### src/rtl/stream_data_processor.sv
// Stream data processor: per-word add/sub/xor/pass stage feeding a FIFO that is
// drained one word at a time into a UART transmitter under a tx_busy handshake.
module stream_data_processor #(
  parameter int DATA_BITS     = 8,
  parameter int FIFO_DEPTH    = 16,
  parameter int OP_CONST      = 1,
  parameter int START_TIMEOUT = 4
) (
  input  logic                          clk,
  input  logic                          rst_n,
  input  logic                          rx_data_valid,
  input  logic [DATA_BITS-1:0]          rx_data,
  input  logic [1:0]                    mode,
  input  logic                          tx_busy,
  input  logic                          clr_overflow,
  output logic                          tx_en,
  output logic [DATA_BITS-1:0]          data_out,
  output logic [$clog2(FIFO_DEPTH):0]   fifo_count,
  output logic                          fifo_full,
  output logic                          fifo_empty,
  output logic                          overflow
);

  localparam int AW = $clog2(FIFO_DEPTH);
  localparam int CW = AW + 1;
  localparam int TW = (START_TIMEOUT > 1) ? $clog2(START_TIMEOUT) : 1;
  localparam logic [DATA_BITS-1:0] K         = DATA_BITS'(OP_CONST);
  localparam logic [TW-1:0]        TMO_LAST  = TW'(START_TIMEOUT - 1);
  localparam logic [CW-1:0]        CNT_FULL  = CW'(FIFO_DEPTH);

  typedef enum logic [1:0] {
    IDLE,
    ISSUE,
    WAIT_START,
    WAIT_DONE
  } state_e;

  state_e                 state_q;
  logic [TW-1:0]          tmo_q;
  logic                   tx_en_q;
  logic [DATA_BITS-1:0]   data_out_q;

  logic [DATA_BITS-1:0]   mem_q [FIFO_DEPTH];
  logic [AW-1:0]          wr_ptr_q, rd_ptr_q;
  logic [CW-1:0]          count_q, count_d;
  logic                   full_q, empty_q, overflow_q;

  logic [DATA_BITS-1:0]   op_result;
  logic                   pop, wr_en, drop;

  // Operation stage; results wrap silently at DATA_BITS.
  always_comb begin
    op_result = rx_data;
    unique case (mode)
      2'b00:   op_result = rx_data + K;
      2'b01:   op_result = rx_data - K;
      2'b10:   op_result = rx_data ^ K;
      default: op_result = rx_data;
    endcase
  end

  // A full FIFO still accepts a word when the head leaves on the same edge.
  assign pop   = (state_q == IDLE) && !empty_q && !tx_busy;
  assign wr_en = rx_data_valid && (!full_q || pop);
  assign drop  = rx_data_valid && !wr_en;

  always_comb begin
    count_d = count_q;
    if (wr_en && !pop)      count_d = count_q + CW'(1);
    else if (pop && !wr_en) count_d = count_q - CW'(1);
  end

  // NOTE: storage carries no reset; clearing the pointers is what discards contents.
  always_ff @(posedge clk) begin
    if (wr_en) mem_q[wr_ptr_q] <= op_result;
  end

  always_ff @(posedge clk or negedge rst_n) begin
    if (!rst_n) begin
      wr_ptr_q   <= '0;
      rd_ptr_q   <= '0;
      count_q    <= '0;
      full_q     <= 1'b0;
      empty_q    <= 1'b1;
      overflow_q <= 1'b0;
    end else begin
      if (wr_en) wr_ptr_q <= wr_ptr_q + AW'(1);
      if (pop)   rd_ptr_q <= rd_ptr_q + AW'(1);
      count_q <= count_d;
      full_q  <= (count_d == CNT_FULL);
      empty_q <= (count_d == '0);
      if (drop)              overflow_q <= 1'b1;
      else if (clr_overflow) overflow_q <= 1'b0;
    end
  end

  always_ff @(posedge clk or negedge rst_n) begin
    if (!rst_n) begin
      state_q    <= IDLE;
      tmo_q      <= '0;
      tx_en_q    <= 1'b0;
      data_out_q <= '0;
    end else begin
      tx_en_q <= 1'b0;
      unique case (state_q)
        IDLE: begin
          if (pop) begin
            data_out_q <= mem_q[rd_ptr_q];
            tx_en_q    <= 1'b1;
            state_q    <= ISSUE;
          end
        end
        ISSUE: begin
          tmo_q   <= '0;
          state_q <= WAIT_START;
        end
        WAIT_START: begin
          // Proceed without a busy acknowledgement rather than stall forever.
          if (tx_busy || tmo_q == TMO_LAST) state_q <= WAIT_DONE;
          else                              tmo_q   <= tmo_q + TW'(1);
        end
        WAIT_DONE: begin
          if (!tx_busy) state_q <= IDLE;
        end
        default: state_q <= IDLE;
      endcase
    end
  end

  assign tx_en      = tx_en_q;
  assign data_out   = data_out_q;
  assign fifo_count = count_q;
  assign fifo_full  = full_q;
  assign fifo_empty = empty_q;
  assign overflow   = overflow_q;

endmodule

### config.mk
export PLATFORM = asap7
export DESIGN_NAME = stream_data_processor
export DESIGN_NICKNAME = d
export VERILOG_FILES = /design/src/rtl/stream_data_processor.sv
export SDC_FILE = /design/constraint.sdc
export NUM_CORES = 1
export LEC_CHECK = 0
export BUFFER_PORTS_ARGS = -buffer_cell BUFx4_ASAP7_75t_R
export CORE_ASPECT_RATIO = 0.9
export CORE_MARGIN = 1
export CORE_UTILIZATION = 35
export CORNER = BC
export DETAILED_ROUTE_END_ITERATION = 10
export PLACE_DENSITY_LB_ADDON = 0.3
export REMOVE_ABC_BUFFERS = 1
export SYNTH_ARGS = -nofsm -noshare
export SYNTH_HDL_FRONTEND = slang
export SYNTH_SLANG_ARGS = --single-unit
### constraint.sdc
# times in ps, capacitances in fF
create_clock -name clk -period 410 [get_ports clk]
set_input_delay 82 -clock clk [delete_from_list [all_inputs] [get_ports clk]]
set_output_delay 82 -clock clk [all_outputs]
set_load 0.5 [all_outputs]
==> flow_summary_export.csv, run 1 <==
group,metric,value,unit
cells_and_area,nets,909,
synth,synthArstFlopShare,18.5,%
worst_setup_path,crit_type,"flop to flop",
cells_and_area,multi_input_area,55.6,um2
global_route,grt_pass1_vias,6505,
sta,rsz0062_at_grt,"false",
clock_network,cts.hold.buffers_added,0,
worst_setup_path,critPathMaxFanout,19,
worst_setup_path,path_cells,"INVx1 -> OA211x2 -> OR3x1 -> OA211x2 -> OR3x1 -> OA21x2",
worst_setup_path,arrival,367,ps
synth,synthTopCellsByArea,"DFFHQNx1 (32%), NAND2x1 (14%), OA21x2 (12%)",
worst_setup_path,critPathMaxStageDelay,92,ps
status,status,"complete, no violations",
die,initial_core_util,35.6,%
synth,syn_avg_cell_area,0.131,um2
cells_and_area,utilization,37.4,%
sta,worst_pin_slew,123,ps
clock_network,cts_setup_buffers,0,
clock_network,cts.clk_slew.worst_paths,12,ps
cells_and_area,antenna_cells,0,
run,maxCapViolCount,0,
synth,synth_compound_area_share,23.4,%
sta,finalHoldWorstSlack,28.0,ps
synth,synth_comb_area_leader,"compound AO/OA/AOI/OAI gates",
pwr,clock_power_share,16.7,%
pwr,p_switching,1.09,mW
worst_setup_path,crit_family,"compound AO/OA/AOI/OAI gates",
detailed_routing,m3_length,970,um
global_route,grt_max_degree,56,
detailed_routing,dr.pass1.iters,4,
global_route,grtUsageTotal,6.67,%
cells_and_area,area_growth,5.11,%
clock_network,cts_tree,"built",
cells_and_area,drive_gt1_share,35.1,%
synth,synth-seq-area-share,41.6,%
clock_network,clockRootBuffer,"BUFx4",
pwr,vdd_ir_drop_max,0.00625,V
detailed_routing,vias,7362,
detailed_routing,drt-m2-wl,1070,um
pwr,p_leak,72.0,nW
pwr,p_int,2.22,mW
die,die_x,21.2,um
synth,synth_xor_area_share,2.48,%
sta,slew-limit-headroom,61.7,%
sta,drv_slew,0,
die,dieArea,409,um2
placement,dp_hpwl,1370,um
synth,ys_seq_elements,157,
die,core,326,um2
global_route,overflow,0,
synth,synth-simple-area-share,21.9,%
cells_and_area,regArea,48.3,um2
synth,synthAdderAreaFrac,0.176,%
synth,synth_top_area_share,32.1,%
pwr,power_switching_share,32.9,%
pwr,pwr-share-comb,42.8,%
detailed_routing,drc,0,
pwr,powerDensity,27100,nW/um2
placement,place_area,117,um2
sta,finalHoldViolations,0,
clock_network,insertion_delay,64,ps
detailed_routing,routed_wl,2200,um
synth,synth_ff_type,"DFFHQNx1",
sta,period_share,75.6,%
sta,tns,0,ps
synth,synthDistinctLibCells,35,
sta,fin_worst_skew,4.46,ps
synth,syn_area,116,um2
worst_setup_path,critPathCaptureType,"flop",
sta,max_clock_freq,3.22,GHz
cells_and_area,fin_cells,1032,
synth,yosys.area.top_type,"DFFHQNx1",
worst_setup_path,crit_slowest_cell,"DFFASRHQNx1",
clock_network,cts_buffer_depth,2,
die,num_io_pins,32,
worst_setup_path,critPathBufInv,1,
placement,numPortBuffers,31,
synth,ys_warn_count,1,
worst_setup_path,cp.required,467,ps
placement,dpl.cell_count,1000,
hold_path,hp-class,"primary input to asynchronous set/reset pin",
sta,period_needed,310,ps
clock_network,cts_max_level,4,
detailed_routing,dr_wl_m4,140,um
detailed_routing,wire_per_inst,2.13,um
cells_and_area,finish.instance_area,122,um2
detailed_routing,vias_per_cell,7.13,
detailed_routing,drt_iter0_markers,120,
clock_network,cts_resized,0,
synth,synthCells,885,
global_route,grt_pass1_wl,3470,um
clock_network,cts-buffers-inserted,17,
cells_and_area,fillerInstances,1554,
pwr,pwr-share-seq,40.5,%
worst_setup_path,worstSetupStartpointType,"flop",
sta,setup_viol,0,
clock_network,cts.sinks,157,
die,rows,63,
detailed_routing,ant_nets,0,
placement,gp_congestion,0.544,
die,dieHeight,19.3,um
## cell families after synthesis
family,Yosys count
simple gates,284
compound gates,254
buf+inv,170
flops,157
xor+xnor,18
fa+ha+maj,1
other cells,1
## registers in the layout (all words and copies together), names as in the netlist
signal,flops
mem_q,128
data_out,8
fifo_count,5
rd_ptr_q,4
wr_ptr_q,4
state_q,2
tmo_q,2
fifo_empty,1
fifo_full,1
overflow,1
tx_en,1
## per-stage QoR
stage / power, mW / setup slack (ps)
finish: 3.31 / 99.9
floorplan: 2.61 / -83.2
detailed placement: 2.77 / 77.4
CTS: 3.32 / 104
global route: 3.42 / 89.4
global placement: 2.77 / 79.9
## power groups by stage
stage / Sequential [mW] / Clock (mW) / Combinational [mW]
6_report: 1.34 / 0.552 / 1.41
2_1_floorplan: 1.41 / 0 / 1.19
3_5_place_dp: 1.36 / 0 / 1.41
4_1_cts: 1.34 / 0.558 / 1.42
3_3_place_gp: 1.36 / 0 / 1.40
5_1_grt: 1.36 / 0.575 / 1.48
## layout make-up
class	instances	area share [%]
clock buffers	25	3.83
clock inverters	7	0.490
inverters	96	3.47
multi-input cells	557	45.6
flip-flops and latches	157	39.6
well taps	126	3.01
tie cells	29	1.04
repair buffers	35	3.02
## synthesized netlist by cell type (3+ instances only)
library cell,count
OAI21x1,16
OA211x2,65
BUFx6f,8
NOR2x1,3
AND2x2,17
DFFASRHQNx1,29
OR5x1,9
NAND2x1,190
AO21x1,25
BUFx4f,6
AND3x1,10
BUFx3,12
BUFx12f,8
INVx2,3
AO32x1,3
OR3x1,34
XNOR2x2,18
OR2x2,5
INVx1,93
DFFHQNx1,128
OA21x2,139
OR4x1,12
BUFx2,40
## layout by cell type (no fill, tap or decap), drive strengths merged, types with 3 or more instances in the layout
| master | synthesis | final |
|---|---|---|
| DFFASRHQN | 29 | 29 |
| OR2 | 5 | 5 |
| AO21 | 25 | 25 |
| TIEHI | 1 | 29 |
| DFFHQN | 128 | 128 |
| BUF | 74 | 60 |
| NAND2 | 190 | 190 |
| OR3 | 35 | 35 |
| AND2 | 17 | 17 |
| NOR2 | 3 | 3 |
| OR5 | 9 | 9 |
| OA21 | 139 | 139 |
| INV | 96 | 103 |
| OR4 | 12 | 12 |
| XNOR2 | 18 | 18 |
| OAI21 | 16 | 16 |
| OA211 | 65 | 65 |
| AND3 | 10 | 10 |
| AO32 | 3 | 3 |
## path summary, 6_finish.rpt
kind                       slack (ps)          from            to  cells after the start
setup / recovery                  100   rd_ptr_q[1]   data_out[3]                      6
max in group asynchronous         347         rst_n    fifo_empty                      1
hold reg to reg                    45  mem_q[15][5]  mem_q[15][5]                      2
setup reg to reg                  100   rd_ptr_q[1]   data_out[3]                      6
hold / removal                     28         rst_n      tmo_q[0]                      1
min in group clk                   38  clr_overflow      overflow                      3
## per-layer routing
| layer | part of all wire (%) | vias to the layer above | track usage (%) |
|---|---|---|---|
| M1 | - | 2914 | - |
| M2 | 49 | 4122 | 17.8 |
| M3 | 44 | 310 | 12.1 |
| M4 | 6.4 | 16 | 1.69 |
| M5 | 0.77 | 0 | 0.975 |
| M6 | 0 | 0 | 0 |
| M7 | 0 | - | 0 |
No activity file was read; power rests on OpenSTA's default activity.
==> run 2, diff against run 1 <==
- clock period: 410 -> 258 ps (I/O delays scaled with it)
==> run 2 against run 1 <==
Net effect:
- clock skew rose by 0.86 ps
- register-to-register slack lost 77 ps
- core utilization rose by 1.3 points
- count of clock-buffer cells in the layout fell by 1
- global-route usage is essentially flat
- sequential power increased by 57%
- sequential share of layout area down 1.3 points
- critical path depth grew 2
- wire length increased by 1.1%
- total power increased by 63%
- non-clock buffer count rose by 33
==> flow_summary_export.csv, run 2 (synthesis gave the netlist of run 1 again) <==
group,metric,value,unit
die,initial_core_util,35.6,%
clock_network,cts_tree,"built",
worst_setup_path,reg2reg_slack,23,ps
cells_and_area,layout_common_cells,"NAND2x1 (190), OA21x2 (139), DFFHQNx1 (128), INVx1 (93), OA211x2 (65)",
sta,rsz0062_at_grt,"false",
die,rows,63,
worst_setup_path,timing.rr.end,"mem_q[10][0]",
sta,finalHoldViolations,0,
cells_and_area,antenna_cells,0,
worst_setup_path,critPathMaxStageDelay,53,ps
detailed_routing,wire_per_inst,2.08,um
cells_and_area,finish.instance_area,126,um2
cells_and_area,regArea,48.3,um2
detailed_routing,vias_per_cell,7.04,
sta,finalHoldWorstSlack,7.44,ps
cells_and_area,regMostFlops,"mem_q",
clock_network,cts.clk_slew.worst_paths,12,ps
placement,gp_congestion,0.542,
placement,dp_hpwl,1430,um
clock_network,cts_setup_buffers,0,
worst_setup_path,critPathBufInv,2,
sta,period_share,91.2,%
sta,slew-limit-headroom,73.1,%
sta,max_clock_freq,4.25,GHz
worst_setup_path,path_cells,"NAND2x1 -> OR3x2 -> AO21x1 -> BUFx6f -> OR5x1 -> BUFx3 -> NAND2x1 -> OA21x2",
cells_and_area,fillerInstances,1594,
sta,finalWorstSetupSlack,22.7,ps
cells_and_area,largest_reg_flops,128,
clock_network,cts_max_level,4,
cells_and_area,nets,942,
placement,numPortBuffers,31,
pwr,p_leak,77.2,nW
worst_setup_path,crit_family,"simple AND/OR/NAND/NOR gates",
worst_setup_path,crit_slowest_cell,"DFFASRHQNx1",
cells_and_area,area_growth,8.75,%
worst_setup_path,crit_top_cell,"NAND2x1",
sta,worst_pin_slew,86.0,ps
pwr,vdd_ir_drop_max,0.00951,V
sta,period_needed,235,ps
clock_network,cts.sinks,157,
die,dieHeight,19.3,um
worst_setup_path,r2r_start,"state_q[0]",
detailed_routing,drc,0,
worst_setup_path,cp_num_cells,8,
global_route,grt_pass1_wl,3460,um
worst_setup_path,crit_type,"flop to flop",
placement,place_area,120,um2
cells_and_area,layout.cells.most_common,"NAND2x1",
worst_setup_path,critPathCaptureType,"flop",
worst_setup_path,cp.required,311,ps
global_route,grt_pass1_vias,6503,
placement,dpl.cell_count,1032,
worst_setup_path,critPathMaxFanout,19,
detailed_routing,vias,7502,
die,num_io_pins,32,
clock_network,clockRootBuffer,"BUFx4",
worst_setup_path,cp-startpoint,"state_q[0]",
cells_and_area,fin_cells,1065,
run,maxCapViolCount,0,
worst_setup_path,worstSetupStartpointType,"flop",
die,dieArea,409,um2
pwr,powerDensity,42600,nW/um2
die,core,326,um2
worst_setup_path,arrival,288,ps
status,status,"complete, no violations",
placement,dp_slack,4.65,ps
global_route,overflow,0,
sta,setup_viol,0,
detailed_routing,ant_nets,0,
worst_setup_path,crit_path_end,"mem_q[10][0]",
global_route,grtUsageTotal,6.71,%
die,die_x,21.2,um
worst_setup_path,rr_worst_depth,8,
cells_and_area,drive_gt1_share,37.4,%
detailed_routing,routed_wl,2220,um
global_route,grt_max_degree,42,
detailed_routing,drt_iter0_markers,162,
sta,fin_worst_skew,5.31,ps
clock_network,cts-buffers-inserted,17,
sta,tns,0,ps
detailed_routing,dr.pass1.iters,4,
cells_and_area,multi_input_area,55.6,um2
hold_path,hp-class,"primary input to asynchronous set/reset pin",
clock_network,insertion_delay,64,ps
sta,drv_slew,0,
clock_network,cts_buffer_depth,2,
-- run 2: final cells by class --
class                           instances  share of cell area, %
Multi-Input combinational cell        557                   44.0
Clock buffer                           24                   3.84
Tie cell                               29                   1.00
Clock inverter                          8                  0.946
Inverter                               96                   3.36
Tap cell                              126                   2.91
Timing Repair Buffer                   68                   5.65
Sequential cell                       157                   38.2
-- run 2: per-layer routing --
layer | wire length, um | GRT usage (%) | vias to the layer above
M1 | - | - | 2980
M2 | 1070 | 17.6 | 4200
M3 | 979 | 12.3 | 299
M4 | 151 | 1.82 | 23
M5 | 18 | 0.975 | 0
M6 | 0 | 0 | 0
M7 | 0 | 0 | -
-- run 2: how the worst min path moves through the flow --
| stage | from | to | slack [ps] | cells after the start |
|---|---|---|---|---|
| after global routing | clr_overflow | overflow | 4 | 3 |
| after floorplan | rst_n | fifo_empty | 26 | 0 |
| after global placement | mem_q[2][5] | mem_q[2][5] | 45 | 2 |
| after detailed placement | mem_q[2][2] | mem_q[2][2] | 44 | 2 |
| final | rst_n | tmo_q[0] | 7 | 2 |
| after CTS | clr_overflow | overflow | 5 | 3 |
-- run 2: worst register-to-register path, stage delays in order, from the launching register on --
cell         delay, ps
DFFASRHQNx1         53
NAND2x1             12
OR3x2               27
AO21x1              17
BUFx6f              17
OR5x1               38
BUFx3               23
NAND2x1             22
OA21x2              17
-- run 2: repair_timing --
item                                   CTS  global route
hold buffers                             1             0
gates resized for setup                  0             0
endpoints found under the hold margin   25             0
-- run 2: power breakdown --
part	leakage, nW	switching [mW]	internal, mW
sequential	21.6	0.389	1.71
clock	5.22	0.388	0.545
combinational	50.4	0.987	1.36
-- run 2: through the flow --
stage	total power, mW	util (%)
global route	5.56	38.7
floorplan	4.08	-
global placement	4.46	36.9
finish	5.38	38.7
detailed placement	4.47	36.9
CTS	5.40	38.7
==> run 3, diff against run 2 <==
- GPL_TIMING_DRIVEN: unset -> 0
==> run 3 against run 2 <==
Net effect:
- sequential share of layout area is 0.63 points lower
- hold slack better by 0.90 ps
- largest cell class unchanged
- critical path depth is 1 lower
- clock power is 6.9% higher
- non-clock buffer count is 3 higher
- register-to-register slack worse by 21 ps
- count of clock-buffer cells in the layout is 4 higher
- total power is 2.9% higher
==> flow_summary_export.csv, run 3 (synthesis gave the netlist of run 1 again) <==
group,metric,value,unit
status,status,"complete, no violations",
sta,finalWorstSetupSlack,1.70,ps
sta,period_needed,256,ps
clock_network,cts_max_level,4,
die,dieHeight,19.3,um
cells_and_area,drive_gt1_share,39.6,%
global_route,grtUsageTotal,6.74,%
pwr,p_leak,81.8,nW
detailed_routing,routed_wl,2270,um
worst_setup_path,reg2reg_slack,2,ps
global_route,grt_pass1_vias,6556,
cells_and_area,multi_input_area,56.0,um2
detailed_routing,dr.pass1.iters,2,
run,maxCapViolCount,0,
worst_setup_path,critPathMaxFanout,15,
pwr,power,5.54,mW
worst_setup_path,worstSetupStartpointType,"flop",
sta,max_clock_freq,3.90,GHz
cells_and_area,fillerInstances,1555,
sta,period_share,99.3,%
global_route,grt_use_m3,12.2,%
worst_setup_path,crit_path_end,"mem_q[13][2]",
cells_and_area,regArea,48.3,um2
worst_setup_path,cp-startpoint,"state_q[0]",
global_route,use_m2,17.9,%
detailed_routing,wire_per_inst,2.12,um
worst_setup_path,critPathCaptureType,"flop",
sta,finalHoldViolations,0,
detailed_routing,drc,0,
global_route,grt.busiest_layer,"M2",
worst_setup_path,cp.required,312,ps
clock_network,cts.clk_slew.worst_paths,13,ps
hold_path,hold_start,"clr_overflow",
placement,gp_congestion,0.543,
worst_setup_path,crit_top_cell,"NAND2x1",
global_route,grt_max_degree,30,
die,rows,63,
cells_and_area,layout_common_cells,"NAND2x1 (190), OA21x2 (139), DFFHQNx1 (128), INVx1 (91), OA211x2 (65)",
sta,tns,0,ps
hold_path,hp-class,"primary input to flop",
clock_network,cts.sinks,157,
pwr,vdd_ir_drop_max,0.0109,V
global_route,grtUsagem4,1.72,%
clock_network,cts-buffers-inserted,17,
sta,slew-limit-headroom,74.4,%
detailed_routing,vias,7633,
die,core,326,um2
sta,worst_pin_slew,81.9,ps
worst_setup_path,critPathMaxStageDelay,54,ps
global_route,grt_pass1_wl,3480,um
worst_setup_path,crit_slowest_cell,"DFFASRHQNx1",
clock_network,cts_buffer_depth,2,
sta,setup_viol,0,
worst_setup_path,timing.rr.end,"mem_q[13][2]",
sta,fin_worst_skew,3.81,ps
placement,numPortBuffers,31,
cells_and_area,largest_reg_flops,128,
worst_setup_path,r2r_start,"state_q[0]",
worst_setup_path,crit_type,"flop to flop",
cells_and_area,nets,946,
die,die_x,21.2,um
sta,rsz0062_at_grt,"true",
placement,dp_slack,-136,ps
sta,drv_slew,0,
cells_and_area,antenna_cells,0,
worst_setup_path,path_cells,"NAND2x1 -> OR3x2 -> AO21x1 -> OR4x2 -> BUFx6f -> NAND2x1 -> OA21x2",
clock_network,cts_tree,"built",
cells_and_area,regMostFlops,"mem_q",
die,num_io_pins,32,
detailed_routing,drt_iter0_markers,189,
cells_and_area,layout.cells.most_common,"NAND2x1",
die,initial_core_util,35.6,%
worst_setup_path,rr_worst_depth,7,
pwr,powerDensity,43100,nW/um2
clock_network,insertion_delay,63,ps
cells_and_area,area_growth,10.6,%
clock_network,clockRootBuffer,"BUFx4",
detailed_routing,vias_per_cell,7.14,
die,dieArea,409,um2
global_route,overflow,0,
placement,dp_hpwl,1340,um
worst_setup_path,arrival,310,ps
detailed_routing,ant_nets,0,
run 3: changes by cell type in the layout (fill, tap and decap cells not counted), moves of 2 or more:
| cell | before | now |
|---|---|---|
| OR4x2 | 0 | 8 |
| OR3x1 | 34 | 32 |
| OR3x2 | 1 | 3 |
| CKINVDCx5p33 | 2 | 0 |
| BUFx6f | 13 | 20 |
| INVx1 | 93 | 91 |
| BUFx3 | 23 | 12 |
| INVx2 | 3 | 5 |
| OR4x1 | 12 | 4 |
| BUFx12f | 0 | 5 |
| OR5x1 | 9 | 3 |
| BUFx4f | 2 | 5 |
| OR5x2 | 0 | 6 |
run 3: cell type report:
type	instances	area share (%)
multi-input combinational	558	43.6
sequential	157	37.6
timing repair buffer	71	6.88
clock buffer	28	4.48
inverter	96	3.33
tap	126	2.86
tie	29	0.987
clock inverter	4	0.284
run 3: metrics by stage:
stage / hold slack, ps / util [%] / cell area [um2] / instances
global placement: 44.6 / 35.7 / 116 / 996
global route: 5.48 / 39.4 / 128 / 1069
CTS: 6.70 / 39.3 / 128 / 1066
floorplan: 25.8 / - / 109 / 839
finish: 8.34 / 39.4 / 128 / 1069
detailed placement: 44.4 / 36.1 / 118 / 1002
run 3: report_power, final:
part / total, mW / internal [mW] / leakage [nW] / switching [mW]
clock network: 0.997 / 0.629 / 5.75 / 0.369
registers: 2.09 / 1.71 / 21.6 / 0.378
logic: 2.45 / 1.42 / 54.5 / 1.03
run 3: per-layer routing:
metal | vias to the layer above | wire (um) | share of wire [%]
M1 | 2990 | - | -
M2 | 4312 | 1080 | 48
M3 | 318 | 998 | 44
M4 | 13 | 172 | 7.6
M5 | 0 | 18 | 0.79
M6 | 0 | 0 | 0
M7 | - | 0 | 0
run 3: worst min-delay path by stage:
stage | to | slack, ps | cells after the start
2_1_floorplan | fifo_empty | 26 | 0
3_3_place_gp | mem_q[2][7] | 45 | 2
3_5_place_dp | mem_q[2][7] | 44 | 2
4_1_cts | overflow | 7 | 3
5_1_grt | overflow | 5 | 3
6_report | overflow | 8 | 3
run 3: critical path: cells and delay by family, from the launching register on:
family	cells	cell delay, ps
simple gates	4	106
buf+inv	1	17
compound gates	2	57
flops	1	54
run 3: what timing repair did:
item                                    CTS  global route
hold endpoints to repair                 14             0
resized for setup                        19             0
setup buffers                            31             2
hold buffers                              1             0
cloned                                    0             1
endpoints found under the setup margin  141           107
pin swaps                                13             1
